$ cat src/rtl/logic_axi4_lite_register_slave.sv
// AXI4-Lite slave terminating in a bank of 32-bit control/status registers.
// AW/W are buffered independently and commit together; reads complete one cycle after AR.
module logic_axi4_lite_register_slave #(
   parameter int                   ADDRESS_WIDTH   = 12,
   parameter int                   REGISTERS       = 16,
   parameter logic [REGISTERS-1:0] READ_ONLY_MASK  = '0,
   parameter bit                   PRIVILEGED_ONLY = 1'b0
) (
   input  logic                      aclk,
   input  logic                      areset_n,
   input  logic                      awvalid,
   output logic                      awready,
   input  logic [ADDRESS_WIDTH-1:0]  awaddr,
   input  logic [2:0]                awprot,
   input  logic                      wvalid,
   output logic                      wready,
   input  logic [31:0]               wdata,
   input  logic [3:0]                wstrb,
   output logic                      bvalid,
   input  logic                      bready,
   output logic [1:0]                bresp,
   input  logic                      arvalid,
   output logic                      arready,
   input  logic [ADDRESS_WIDTH-1:0]  araddr,
   input  logic [2:0]                arprot,
   output logic                      rvalid,
   input  logic                      rready,
   output logic [31:0]               rdata,
   output logic [1:0]                rresp,
   output logic [32*REGISTERS-1:0]   control_out,
   input  logic [32*REGISTERS-1:0]   status_in,
   output logic [REGISTERS-1:0]      write_pulse
);
   localparam int IW = ADDRESS_WIDTH - 2;
   localparam logic [1:0] OKAY = 2'b00, SLVERR = 2'b10, DECERR = 2'b11;

   logic                         rdy_en;
   logic                         aw_held, w_held, ar_held;
   logic [IW-1:0]                aw_idx, ar_idx;
   logic                         aw_priv, ar_priv;
   logic [31:0]                  w_data;
   logic [3:0]                   w_strb;
   logic [REGISTERS-1:0][31:0]   regs;
   logic                         commit, wr_ok;
   logic [1:0]                   wr_resp, rd_resp;
   logic [31:0]                  rd_val;
   logic                         unused_bits;

   function automatic logic [1:0] decode(input logic [IW-1:0] idx, input logic priv,
                                         input logic is_write);
      logic ro;
      ro = 1'b0;
      for (int i = 0; i < REGISTERS; i++)
         if (idx == IW'(i)) ro = READ_ONLY_MASK[i];
      if (32'(idx) >= REGISTERS)        return DECERR;
      else if (PRIVILEGED_ONLY && !priv) return SLVERR;
      else if (is_write && ro)           return SLVERR;
      else                               return OKAY;
   endfunction

   // Ready flags stay low through reset and rise on the first edge after release.
   assign awready = rdy_en && !aw_held && !bvalid;
   assign wready  = rdy_en && !w_held && !bvalid;
   assign arready = rdy_en && !rvalid && !ar_held;

   assign commit  = aw_held && w_held;
   assign wr_resp = decode(aw_idx, aw_priv, 1'b1);
   assign wr_ok   = commit && (wr_resp == OKAY);
   assign rd_resp = decode(ar_idx, ar_priv, 1'b0);

   always_comb begin
      rd_val = '0;
      for (int i = 0; i < REGISTERS; i++)
         if (ar_idx == IW'(i))
            rd_val = READ_ONLY_MASK[i] ? status_in[32*i +: 32] : regs[i];
   end

   assign control_out = regs;
   assign unused_bits = ^{awaddr[1:0], araddr[1:0], awprot[2:1], arprot[2:1], status_in};

   always_ff @(posedge aclk or negedge areset_n) begin
      if (!areset_n) begin
         rdy_en      <= 1'b0;
         aw_held     <= 1'b0;
         w_held      <= 1'b0;
         aw_idx      <= '0;
         aw_priv     <= 1'b0;
         w_data      <= '0;
         w_strb      <= '0;
         bvalid      <= 1'b0;
         bresp       <= OKAY;
         write_pulse <= '0;
         regs        <= '0;
      end else begin
         rdy_en <= 1'b1;
         if (awvalid && awready) begin
            aw_held <= 1'b1;
            aw_idx  <= awaddr[ADDRESS_WIDTH-1:2];
            aw_priv <= awprot[0];
         end
         if (wvalid && wready) begin
            w_held <= 1'b1;
            w_data <= wdata;
            w_strb <= wstrb;
         end
         if (commit) begin
            aw_held <= 1'b0;
            w_held  <= 1'b0;
            bvalid  <= 1'b1;
            bresp   <= wr_resp;
         end else if (bvalid && bready) begin
            bvalid <= 1'b0;
         end
         for (int i = 0; i < REGISTERS; i++) begin
            write_pulse[i] <= wr_ok && (aw_idx == IW'(i));
            if (wr_ok && (aw_idx == IW'(i)) && !READ_ONLY_MASK[i])
               for (int b = 0; b < 4; b++)
                  if (w_strb[b]) regs[i][8*b +: 8] <= w_data[8*b +: 8];
         end
      end
   end

   always_ff @(posedge aclk or negedge areset_n) begin
      if (!areset_n) begin
         ar_held <= 1'b0;
         ar_idx  <= '0;
         ar_priv <= 1'b0;
         rvalid  <= 1'b0;
         rdata   <= '0;
         rresp   <= OKAY;
      end else begin
         if (arvalid && arready) begin
            ar_held <= 1'b1;
            ar_idx  <= araddr[ADDRESS_WIDTH-1:2];
            ar_priv <= arprot[0];
         end
         // regs sampled here are pre-commit, so a same-edge write is not visible.
         if (ar_held) begin
            ar_held <= 1'b0;
            rvalid  <= 1'b1;
            rresp   <= rd_resp;
            rdata   <= (rd_resp == OKAY) ? rd_val : 32'h0;
         end else if (rvalid && rready) begin
            rvalid <= 1'b0;
         end
      end
   end
endmodule

$ cat config.mk
export PLATFORM = ihp-sg13g2
export DESIGN_NAME = logic_axi4_lite_register_slave
export DESIGN_NICKNAME = d
export VERILOG_FILES = /design/src/rtl/logic_axi4_lite_register_slave.sv
export SDC_FILE = /design/constraint.sdc
export NUM_CORES = 1
export LEC_CHECK = 0
export BUFFER_PORTS_ARGS = -buffer_cell sg13g2_buf_2
export CORE_AREA = 18 18 379 382
export DETAILED_ROUTE_END_ITERATION = 8
export DIE_AREA = 0 0 397 400
export PLACE_DENSITY = 0.74
export SETUP_SLACK_MARGIN = 0.2
export SLEW_MARGIN = 40
export SYNTH_ARGS = -nofsm -noshare
export SYNTH_HDL_FRONTEND = slang
export SYNTH_SLANG_ARGS = --single-unit
$ cat constraint.sdc
create_clock -name aclk -period 1.6 [get_ports aclk]
set_input_delay 0.16 -clock aclk [delete_from_list [all_inputs] [get_ports aclk]]
set_output_delay 0.16 -clock aclk [all_outputs]
set_load 0.005 [all_outputs]
==> results.yml, run 1 <==
final_layout:
  finish.utilization: 0.532
  area_growth_pct: 33.7
  nets: 4029
  n_antenna_cell: 0
  drive_gt1_frac: 0.349
  final_area_um2: 69600
routing:
  viasPerCell: 6.91
  routed_wl_um: 184000
  drtPass1Iterations: 5
  wl_per_cell_um: 53.3
  route.detailed.drc: 0
  ant_nets: 0
  drt-initial-drc-count: 2000
  vias: 23807
synth:
  synth-seq-cells: 624
  synth_area_leaders: "dfrbpq_1 59%, mux2_1 23%, a22oi_1 2.5%"
  yosys.area.top_type: "dfrbpq_1"
  syn_area_um2: 52000
  synth_top_area_share: 0.587
  synth-seq-area-share: 0.587
  netlist_instances: 2243
  yosysUniqueCellTypes: 33
  ys.warnings.count: 1
  synth_ff_type: "dfrbpq_1"
  synth_most_common_cell: "mux2_1"
  syn_nets: 2828
  synth_area_per_cell_um2: 23.2
  netlist_top_cells_count: "669 x mux2_1, 624 x dfrbpq_1, 138 x buf_1, 118 x a22oi_1, 93 x nand2_1"
pwr:
  cellPowerDensity_nw_per_um2: 629
  p_leak_nw: 4450
  p_switching_w: 0.00960
  irDropWorstVdd_mv: 16.0
  swShare: 0.219
  power.internal_w: 0.0342
  p_comb_frac: 0.152
  p_seq_frac: 0.539
  p_clk_frac: 0.309
outcome:
  violations: "fanout limit, setup timing"
  outcome: "complete, but fails checks"
timing:
  maxSlewHeadroom: 0.851
  fin_ws_ps: -96.0
  clock_skew_ps: 14.0
  report.final.slew_viol_count: 0
  hold_violations: 0
  drv_fanout: 1
  holdWs_ps: 77.0
  rsz0062_at_grt: "true"
  finalCriticalPeriod_ps: 1700
  period_share: 1.06
  timing.fmax_mhz: 590
  finalSetupViolations: 120
  tightest_slew_ps: 373
grt:
  grt_use_total: 0.145
  grt_pass1_vias: 23434
  grt_pass1_wl_um: 241000
  antenna_found_initial: 3
  grt_max_degree: 17
  grt_overflow: 0
floorplan:
  nWellTaps: 0
  core.rowCount: 96
  core_um2: 131000
  fp.dieW_um: 397
  num_io_pins: 1154
  die_y_um: 400
  start_util: 0.398
  die_area_um2: 159000
critical_path:
  slowest_delay_ps: 230
  path_cells: "or4_1 > nor4_2 > buf_2 > buf_1 > nand2_2 > buf_1 > nor2_2 > buf_8 > nand2_1 > buf_8 > buf_1 > mux2_1"
  end_kind: "register"
  path_max_fanout: 8
  cpMostUsedCell: "buf_1"
  critical_path_required_ps: 1840
  cp-start-kind: "register"
  crit_type: "register to register"
  slowest_stage: "or4_1"
  arrival_ps: 1930
  rrSetupSlack_ps: -100
clock_network:
  clock_sinks: 624
  cts_buffer_depth: 3
  cts_made_buffers: 95
  clock_latency_ps: 350
  htree_levels: 4
  clk_pin_slew_ps: 20
  cts_tree: "done"
  cts_root_buf: "buf_16"
flow_run:
  maxCapViolations: 0
place:
  place_congestion: 0.607
  hpwlAfterDp_um: 143000
  place_area_um2: 61300
  portBuffers: 631
hold_path:
  hold_class: "input pin to register"
[state kept, by name (all words and copies together), names as in the netlist]
register	cells
control_out	512
rdata	32
w_data	32
write_pulse	16
ar_idx	10
aw_idx	10
w_strb	4
ar_held	1
aw_held	1
bresp	1
bvalid	1
rdy_en	1
rresp	1
rvalid	1
w_held	1
[final timing paths]
path,startpoint,to,depth (start not counted)
setup / recovery,aw_idx[9],control_out[35],12
hold / removal,araddr[2],ar_idx[0],3
setup reg to reg,aw_idx[9],control_out[35],12
hold reg to reg,rdata[27],rdata[27],2
max in group asynchronous,areset_n,control_out[174],6
min in group asynchronous,areset_n,w_data[17],1
[power by group through the flow]
stage                     clock network, W  registers (W)  logic [W]
final                               0.0135         0.0236    0.00665
after floorplan                          0         0.0231    0.00332
after detailed placement                 0         0.0237    0.00588
after global placement                   0         0.0237    0.00581
after global routing                0.0140         0.0237    0.00702
after CTS                           0.0135         0.0236    0.00619
[stage by stage]
stage                     cells  power (W)  TNS [ps]  setup WS, ps
after floorplan            2243     0.0264         0           214
after global placement     3145     0.0295     -4070          -200
after detailed placement   3148     0.0296    -10010          -243
after CTS                  3365     0.0433     -62.8         -24.5
after global routing       3444     0.0448    -25610          -137
final                      3444     0.0438     -2470         -96.0
[per-layer routing]
metal   share of wire  wire, µm  GRT usage  vias up
Metal5         0.0021       386   0.000127        -
Metal3           0.47     85700      0.244     1102
Metal1              -         -          -    10965
Metal4          0.053      9800    0.00762       48
Metal2           0.48     87800      0.336    11692
[critical path: cells and delay by family (launching register included)]
| family | cells | cell delay [ps] |
|---|---|---|
| buf+inv | 6 | 670 |
| flops | 1 | 180 |
| simple gates | 5 | 610 |
| mux | 1 | 120 |
[cell usage in the layout (no fill, tap or decap), types with 2 or more instances in the layout]
master / count
nand3b_1: 2
buf_4: 38
nand2b_2: 3
a21oi_2: 3
nor3_2: 12
and2_1: 25
buf_1: 338
or2_2: 3
and2_2: 2
nor3_1: 12
nand3_1: 58
nand2_2: 69
a22oi_1: 118
a221oi_1: 44
and4_1: 3
inv_1: 33
or2_1: 3
nor2_1: 44
and3_1: 7
nor2_2: 25
nor2b_2: 3
dfrbpq_1: 617
nor4_2: 14
dlygate4sd3_1: 57
mux2_1: 669
nand2b_1: 16
nand2_1: 42
buf_8: 162
nand4_1: 11
o21ai_1: 69
mux4_1: 11
buf_16: 107
a21o_1: 10
nor2b_1: 4
a21oi_1: 47
inv_2: 3
dfrbpq_2: 7
buf_2: 748
[cell families (layout without fill, tap and decap cells)]
logic type	after synthesis	count (layout)	synth area share
buffers and inverters	285	1486	0.0477
multiplexers	681	681	0.242
flip-flops	624	624	0.587
other	1	1	0.000139
AO/OA/AOI/OAI	291	291	0.0601
AND/OR/NAND/NOR	361	361	0.0630
[final cells by class]
class / count / area, µm²
Inverter: 36 / 201
Tie cell: 1 / 7.26
Multi-Input combinational cell: 1333 / 19400
Fill cell: 6764 / 61200
Clock buffer: 97 / 4400
Sequential cell: 624 / 30600
Timing Repair Buffer: 1353 / 15000
[timing repair]
item                       CTS  global route
resized for setup          126           155
hold endpoints to repair    57             0
pin swaps                   35            79
setup buffers               63            79
hold buffers                57             0
setup endpoints to repair  546           563
(Power assumes the default switching activity.)
==> inputs of run 2 (changes only) <==
GPL_TIMING_DRIVEN = 0   (was not set)
TNS_END_PERCENT = 50   (was not set)
==> run 2 against run 1 <==
The run still ends with fanout limit, setup timing unresolved. Hold slack lost 29 ps. Flip-flop and latch count unchanged. Clock power is essentially flat. Routed wire length is 20% higher. Die area stayed put. Utilization is 2.2 points higher. Critical path depth fell by 1. Combinational power increased by 58%.
==> results.yml, run 2 (synthesis results as in run 1) <==
clock_network:
  cts_tree: "done"
  cts_root_buf: "buf_16"
  cts_made_buffers: 95
  htree_levels: 4
  clock_latency_ps: 350
  cts_buffer_depth: 3
  clock_sinks: 624
  clk_pin_slew_ps: 30
routing:
  routed_wl_um: 221000
  topRoutingLayerUsed: "Metal5"
  dr_wl_metal4_um: 25000
  route.detailed.drc: 0
  wirelength_metal2_um: 92900
  viasPerCell: 7.47
  drt-initial-drc-count: 2720
  wl_metal3_um: 101000
  wl_per_cell_um: 64.0
  ant_nets: 0
  drtPass1Iterations: 5
  vias: 25802
timing:
  holdWs_ps: 48.4
  clock_skew_ps: 15.9
  finalSetupViolations: 3
  finalCriticalPeriod_ps: 1610
  timing.fmax_mhz: 622
  report.final.slew_viol_count: 0
  rsz0062_at_grt: "true"
  drv_fanout: 1
  fin_ws_ps: -7.47
  period_share: 1.00
  maxSlewHeadroom: 0.799
  tns_ps: -12.1
  hold_violations: 0
  tightest_slew_ps: 505
floorplan:
  fp.dieW_um: 397
  start_util: 0.398
  die_area_um2: 159000
  core_um2: 131000
  nWellTaps: 0
  num_io_pins: 1154
  core.rowCount: 96
  die_y_um: 400
pwr:
  power.internal_w: 0.0359
  p_leak_nw: 4390
  irDropWorstVdd_mv: 16.4
  p_seq_frac: 0.487
  cellPowerDensity_nw_per_um2: 653
  p_clk_frac: 0.290
  p_switching_w: 0.0114
  swShare: 0.241
  p_comb_frac: 0.223
final_layout:
  fill_cells: 6478
  drive_gt1_frac: 0.357
  layout_commonest_cell: "buf_2"
  final_area_um2: 72400
  largest_register_ffs: 512
  finish.utilization: 0.554
  layout_common_cells: "688 x buf_2, 669 x mux2_1, 617 x dfrbpq_1"
  n_antenna_cell: 0
  area_growth_pct: 39.1
  nets: 4040
critical_path:
  rrSetupSlack_ps: -7
  crit_type: "register to register"
  cpMostUsedCell: "buf_8"
  slowest_delay_ps: 220
  end_kind: "register"
  arrival_ps: 1840
  cp-start-kind: "register"
  path_cells: "or4_1 > nor4_2 > buf_2 > nand3b_1 > buf_4 > nor3_2 > buf_8 > nand2_2 > buf_8 > buf_1 > mux2_1"
  path_max_fanout: 8
  critical_path_required_ps: 1830
  slowest_stage: "or4_1"
grt:
  grt_pass1_vias: 24458
  grt_max_degree: 17
  grt_overflow: 0
  antenna_found_initial: 0
  grt_use_total: 0.173
  grt_pass1_wl_um: 280000
place:
  post-place-ws_ps: -1720
  place_area_um2: 59400
  portBuffers: 631
  hpwlAfterDp_um: 170000
  place_congestion: 0.599
outcome:
  outcome: "complete, but fails checks"
  violations: "fanout limit, setup timing"
flow_run:
  maxCapViolations: 0
hold_path:
  hold_class: "input pin to register"
==> run 2: cell count changes in the layout (fill, tap and decap cells not counted), moves of 4 or more <==
cell,previous run,this run
buf_16,107,175
dlygate4sd3_1,57,44
a21oi_1,47,42
nand2_2,69,65
buf_2,748,688
nand2_1,42,46
a21oi_2,3,8
nor2_1,44,32
buf_8,162,181
nor2_2,25,37
==> run 2: layout make-up <==
cell class,instances,area [µm²],share of cell area
multi-input cells,1333,19400,0.269
flip-flops and latches,624,30600,0.422
repair buffers,1115,13200,0.182
inverters,36,218,0.00301
clock buffers,97,4400,0.0608
plain buffers,249,4550,0.0628
tie cells,1,7.26,0.000100
==> run 2: layer usage <==
metal	vias up	global-route usage
Metal4	140	0.0427
Metal2	12771	0.371
Metal1	11016	-
Metal5	-	0.00348
Metal3	1875	0.289
==> run 2: power groups by stage <==
stage,sequential (W),combinational (W),clock [W]
3_5_place_dp,0.0232,0.00745,0
3_3_place_gp,0.0237,0.00655,0
4_1_cts,0.0230,0.00971,0.0135
2_1_floorplan,0.0231,0.00332,0
5_1_grt,0.0231,0.0108,0.0141
6_report,0.0230,0.0105,0.0137
==> run 2: final timing paths <==
kind,from,endpoint,depth (start not counted)
max,aw_idx[4],control_out[259],11
min,wstrb[0],w_strb[0],2
max reg2reg,aw_idx[4],control_out[259],11
min reg2reg,rdata[17],rdata[17],2
max in group asynchronous,areset_n,control_out[215],7
min in group asynchronous,areset_n,rdata[9],3
==> run 2: critical path, delay by kind of cell (launching register included) <==
family / cells / cell delay [ps]
multiplexers: 1 / 130
AND/OR/NAND/NOR: 5 / 610
flip-flops: 1 / 170
buffers and inverters: 5 / 580
==> run 2: what timing repair did <==
action / 4_1_cts / 5_1_grt
gates resized for setup: 584 / 154
setup buffers: 137 / 73
pin swaps: 102 / 89
hold buffers: 44 / 0
endpoints found under the setup margin: 598 / 588
endpoints found under the hold margin: 44 / 0
==> run 2: metrics by stage <==
| step | total power (W) | instances |
|---|---|---|
| after floorplan | 0.0264 | 2243 |
| after global placement | 0.0302 | 2874 |
| after detailed placement | 0.0306 | 3104 |
| after CTS | 0.0462 | 3382 |
| after global routing | 0.0481 | 3455 |
| final | 0.0473 | 3455 |
==> inputs of run 3 (changes only) <==
ABC_AREA = 1   (was not set)
CORE_AREA = 18 18 377 380   (was 18 18 379 382)
DIE_AREA = 0 0 395 398   (was 0 0 397 400)
PLACE_DENSITY = 0.71   (was 0.74)
clock period = 1.9 ns   (was 1.6 ns; I/O delays follow)
==> run 3 against run 2 <==
The flow finishes with violations (fanout limit). Sequential power decreased by 14%. Total power down 19%. First-iteration DRC count rose by 83%. Count of clock-buffer cells in the layout stayed put. Critical path type unchanged. Critical endpoint is now control_out[99].
==> results.yml, run 3 <==
hold_path:
  hold_class: "input pin to register"
  hold_path_end: "w_data[25]"
  hold_depth: 3
  min_from: "wdata[25]"
pwr:
  cellPowerDensity_nw_per_um2: 520
  p_leak_nw: 4060
  irDropWorstVdd_mv: 15.8
  power_w: 0.0385
synth:
  netlist_top_cells_count: "768 x nand2_1, 624 x dfrbpq_1, 546 x o21ai_1, 403 x nand4_1, 134 x nor2_1"
  synth_compound_area_frac: 0.0943
  synth_area_per_cell_um2: 17.1
  synth_area_leaders: "dfrbpq_1 54%, nand2_1 9.9%, o21ai_1 8.8%"
  synth_mux_area_frac: 0.00546
  synth-seq-area-share: 0.541
  ys.warnings.count: 1
  synth_top_area_share: 0.541
  syn_nets: 3882
  yosys.area.top_type: "dfrbpq_1"
  netlist_instances: 3297
  syn_area_um2: 56500
  synth-seq-cells: 624
  synthSimpleGateAreaFrac: 0.253
  yosysUniqueCellTypes: 24
  synth_most_common_cell: "nand2_1"
  synth_xor_xnor_area_share: 0
  synth_comb_area_leader: "simple AND/OR/NAND/NOR gates"
  synth_ff_type: "dfrbpq_1"
timing:
  period_share: 0.927
  holdWs_ps: 61.3
  drv_fanout: 1
  timing.fmax_mhz: 568
  tns_ps: 0
  report.final.slew_viol_count: 0
  rsz0062_at_grt: "true"
  maxSlewHeadroom: 0.848
  tightest_slew_ps: 381
  fin_ws_ps: 139
  finalSetupViolations: 0
  hold_violations: 0
  clock_skew_ps: 13.9
  finalCriticalPeriod_ps: 1760
critical_path:
  path_max_fanout: 8
  cp-start-kind: "register"
  arrival_ps: 1980
  crit_type: "register to register"
  reg2regPathDepth: 13
  critical_path_required_ps: 2120
  r2r_end: "control_out[99]"
  end_kind: "register"
  r2r_start: "w_held"
  slowest_delay_ps: 200
  slowest_stage: "dfrbpq_2"
  path_cells: "nand2_2 > nor4_2 > nor2b_2 > nand2_2 > nor2_2 > buf_8 > buf_1 > buf_8 > nand2_2 > buf_8 > buf_16 > buf_2 > o21ai_1"
  rrSetupSlack_ps: 140
floorplan:
  fp.dieW_um: 395
  core.rowCount: 95
  num_io_pins: 1154
  nWellTaps: 0
  die_y_um: 398
  core_um2: 129000
  die_area_um2: 157000
  start_util: 0.438
flow_run:
  maxCapViolations: 0
final_layout:
  nets: 5146
  area_growth_pct: 31.4
  layout_commonest_cell: "buf_2"
  layout_common_cells: "764 x buf_2, 755 x nand2_1, 620 x dfrbpq_1"
  drive_gt1_frac: 0.308
  largest_register_ffs: 512
  n_antenna_cell: 0
  fill_cells: 6606
  fin_cells: 4561
routing:
  ant_nets: 0
  route.detailed.drc: 0
  drtPass1Iterations: 5
  viasPerCell: 7.59
  drt-initial-drc-count: 4987
  routed_wl_um: 257000
  vias: 34627
  wl_per_cell_um: 56.3
grt:
  antenna_found_initial: 0
  grt_pass1_wl_um: 327000
  grt_overflow: 0
  grt_pass1_vias: 31226
  grt_max_degree: 17
  grt_use_total: 0.202
clock_network:
  cts_buffer_depth: 3
  clk_pin_slew_ps: 30
  htree_levels: 4
  clock_latency_ps: 350
  cts_made_buffers: 95
  cts_tree: "done"
  clock_sinks: 624
  cts_root_buf: "buf_16"
place:
  portBuffers: 631
  place_congestion: 0.629
  place_inst: 4293
  post-place-ws_ps: -432
  hpwlAfterDp_um: 205000
outcome:
  violations: "fanout limit"
  outcome: "complete, but fails checks"
## run 3: layout make-up
type	count	area, µm²	share of cell area
plain buffers	342	6090	0.0821
clock buffers	97	4400	0.0593
inverters	79	437	0.00590
multi-input cells	2251	20100	0.271
flip-flops and latches	624	30600	0.412
tie cells	1	7.26	0.0000979
repair buffers	1167	12600	0.169
## run 3: per-layer routing
| layer | track usage | routed length [µm] | up-vias |
|---|---|---|---|
| Metal5 | 0.0205 | 10800 | - |
| Metal3 | 0.333 | 113000 | 3535 |
| Metal1 | - | - | 14331 |
| Metal2 | 0.390 | 90900 | 16050 |
| Metal4 | 0.0726 | 42200 | 711 |
## run 3: how the worst max path moves through the flow
stage / slack [ps] / start / depth (start not counted) / end
2_1_floorplan: 680 / w_held / 9 / control_out[103]
3_3_place_gp: -6250 / areset_n / 1 / rdata[29]
3_5_place_dp: -430 / ar_idx[5] / 13 / rdata[20]
4_1_cts: 150 / ar_idx[6] / 13 / rdata[20]
5_1_grt: 40 / w_held / 12 / control_out[111]
6_report: 140 / w_held / 13 / control_out[99]
## run 3: logic make-up after synthesis
family          after synthesis
compound gates              587
mux                          17
flops                       624
simple gates               1647
buf+inv                     421
other cells                   1
## run 3: repair_timing
action,CTS,global route
endpoints found under the setup margin,520,392
endpoints found under the hold margin,47,4
hold buffers,47,4
pin swaps,34,51
resized for setup,258,294
setup buffers,66,53
## run 3: worst max-delay path, delay by kind of cell (launching register included)
kind	cells	cell delay, ps
flops	1	200
compound gates	1	90
buf+inv	6	580
simple gates	6	740
## run 3: per-stage QoR
stage,instance area [µm²],util
final,74200,0.576
after global routing,74200,0.576
after CTS,71900,0.558
after detailed placement,64800,0.503
after global placement,62200,0.483
after floorplan,56500,-
## run 3: power breakdown
part	switching, W	internal (W)	total, W
clock	0.00413	0.00742	0.0116
sequential	0.000498	0.0192	0.0197
combinational	0.00525	0.00205	0.00730
total	0.00988	0.0287	0.0385
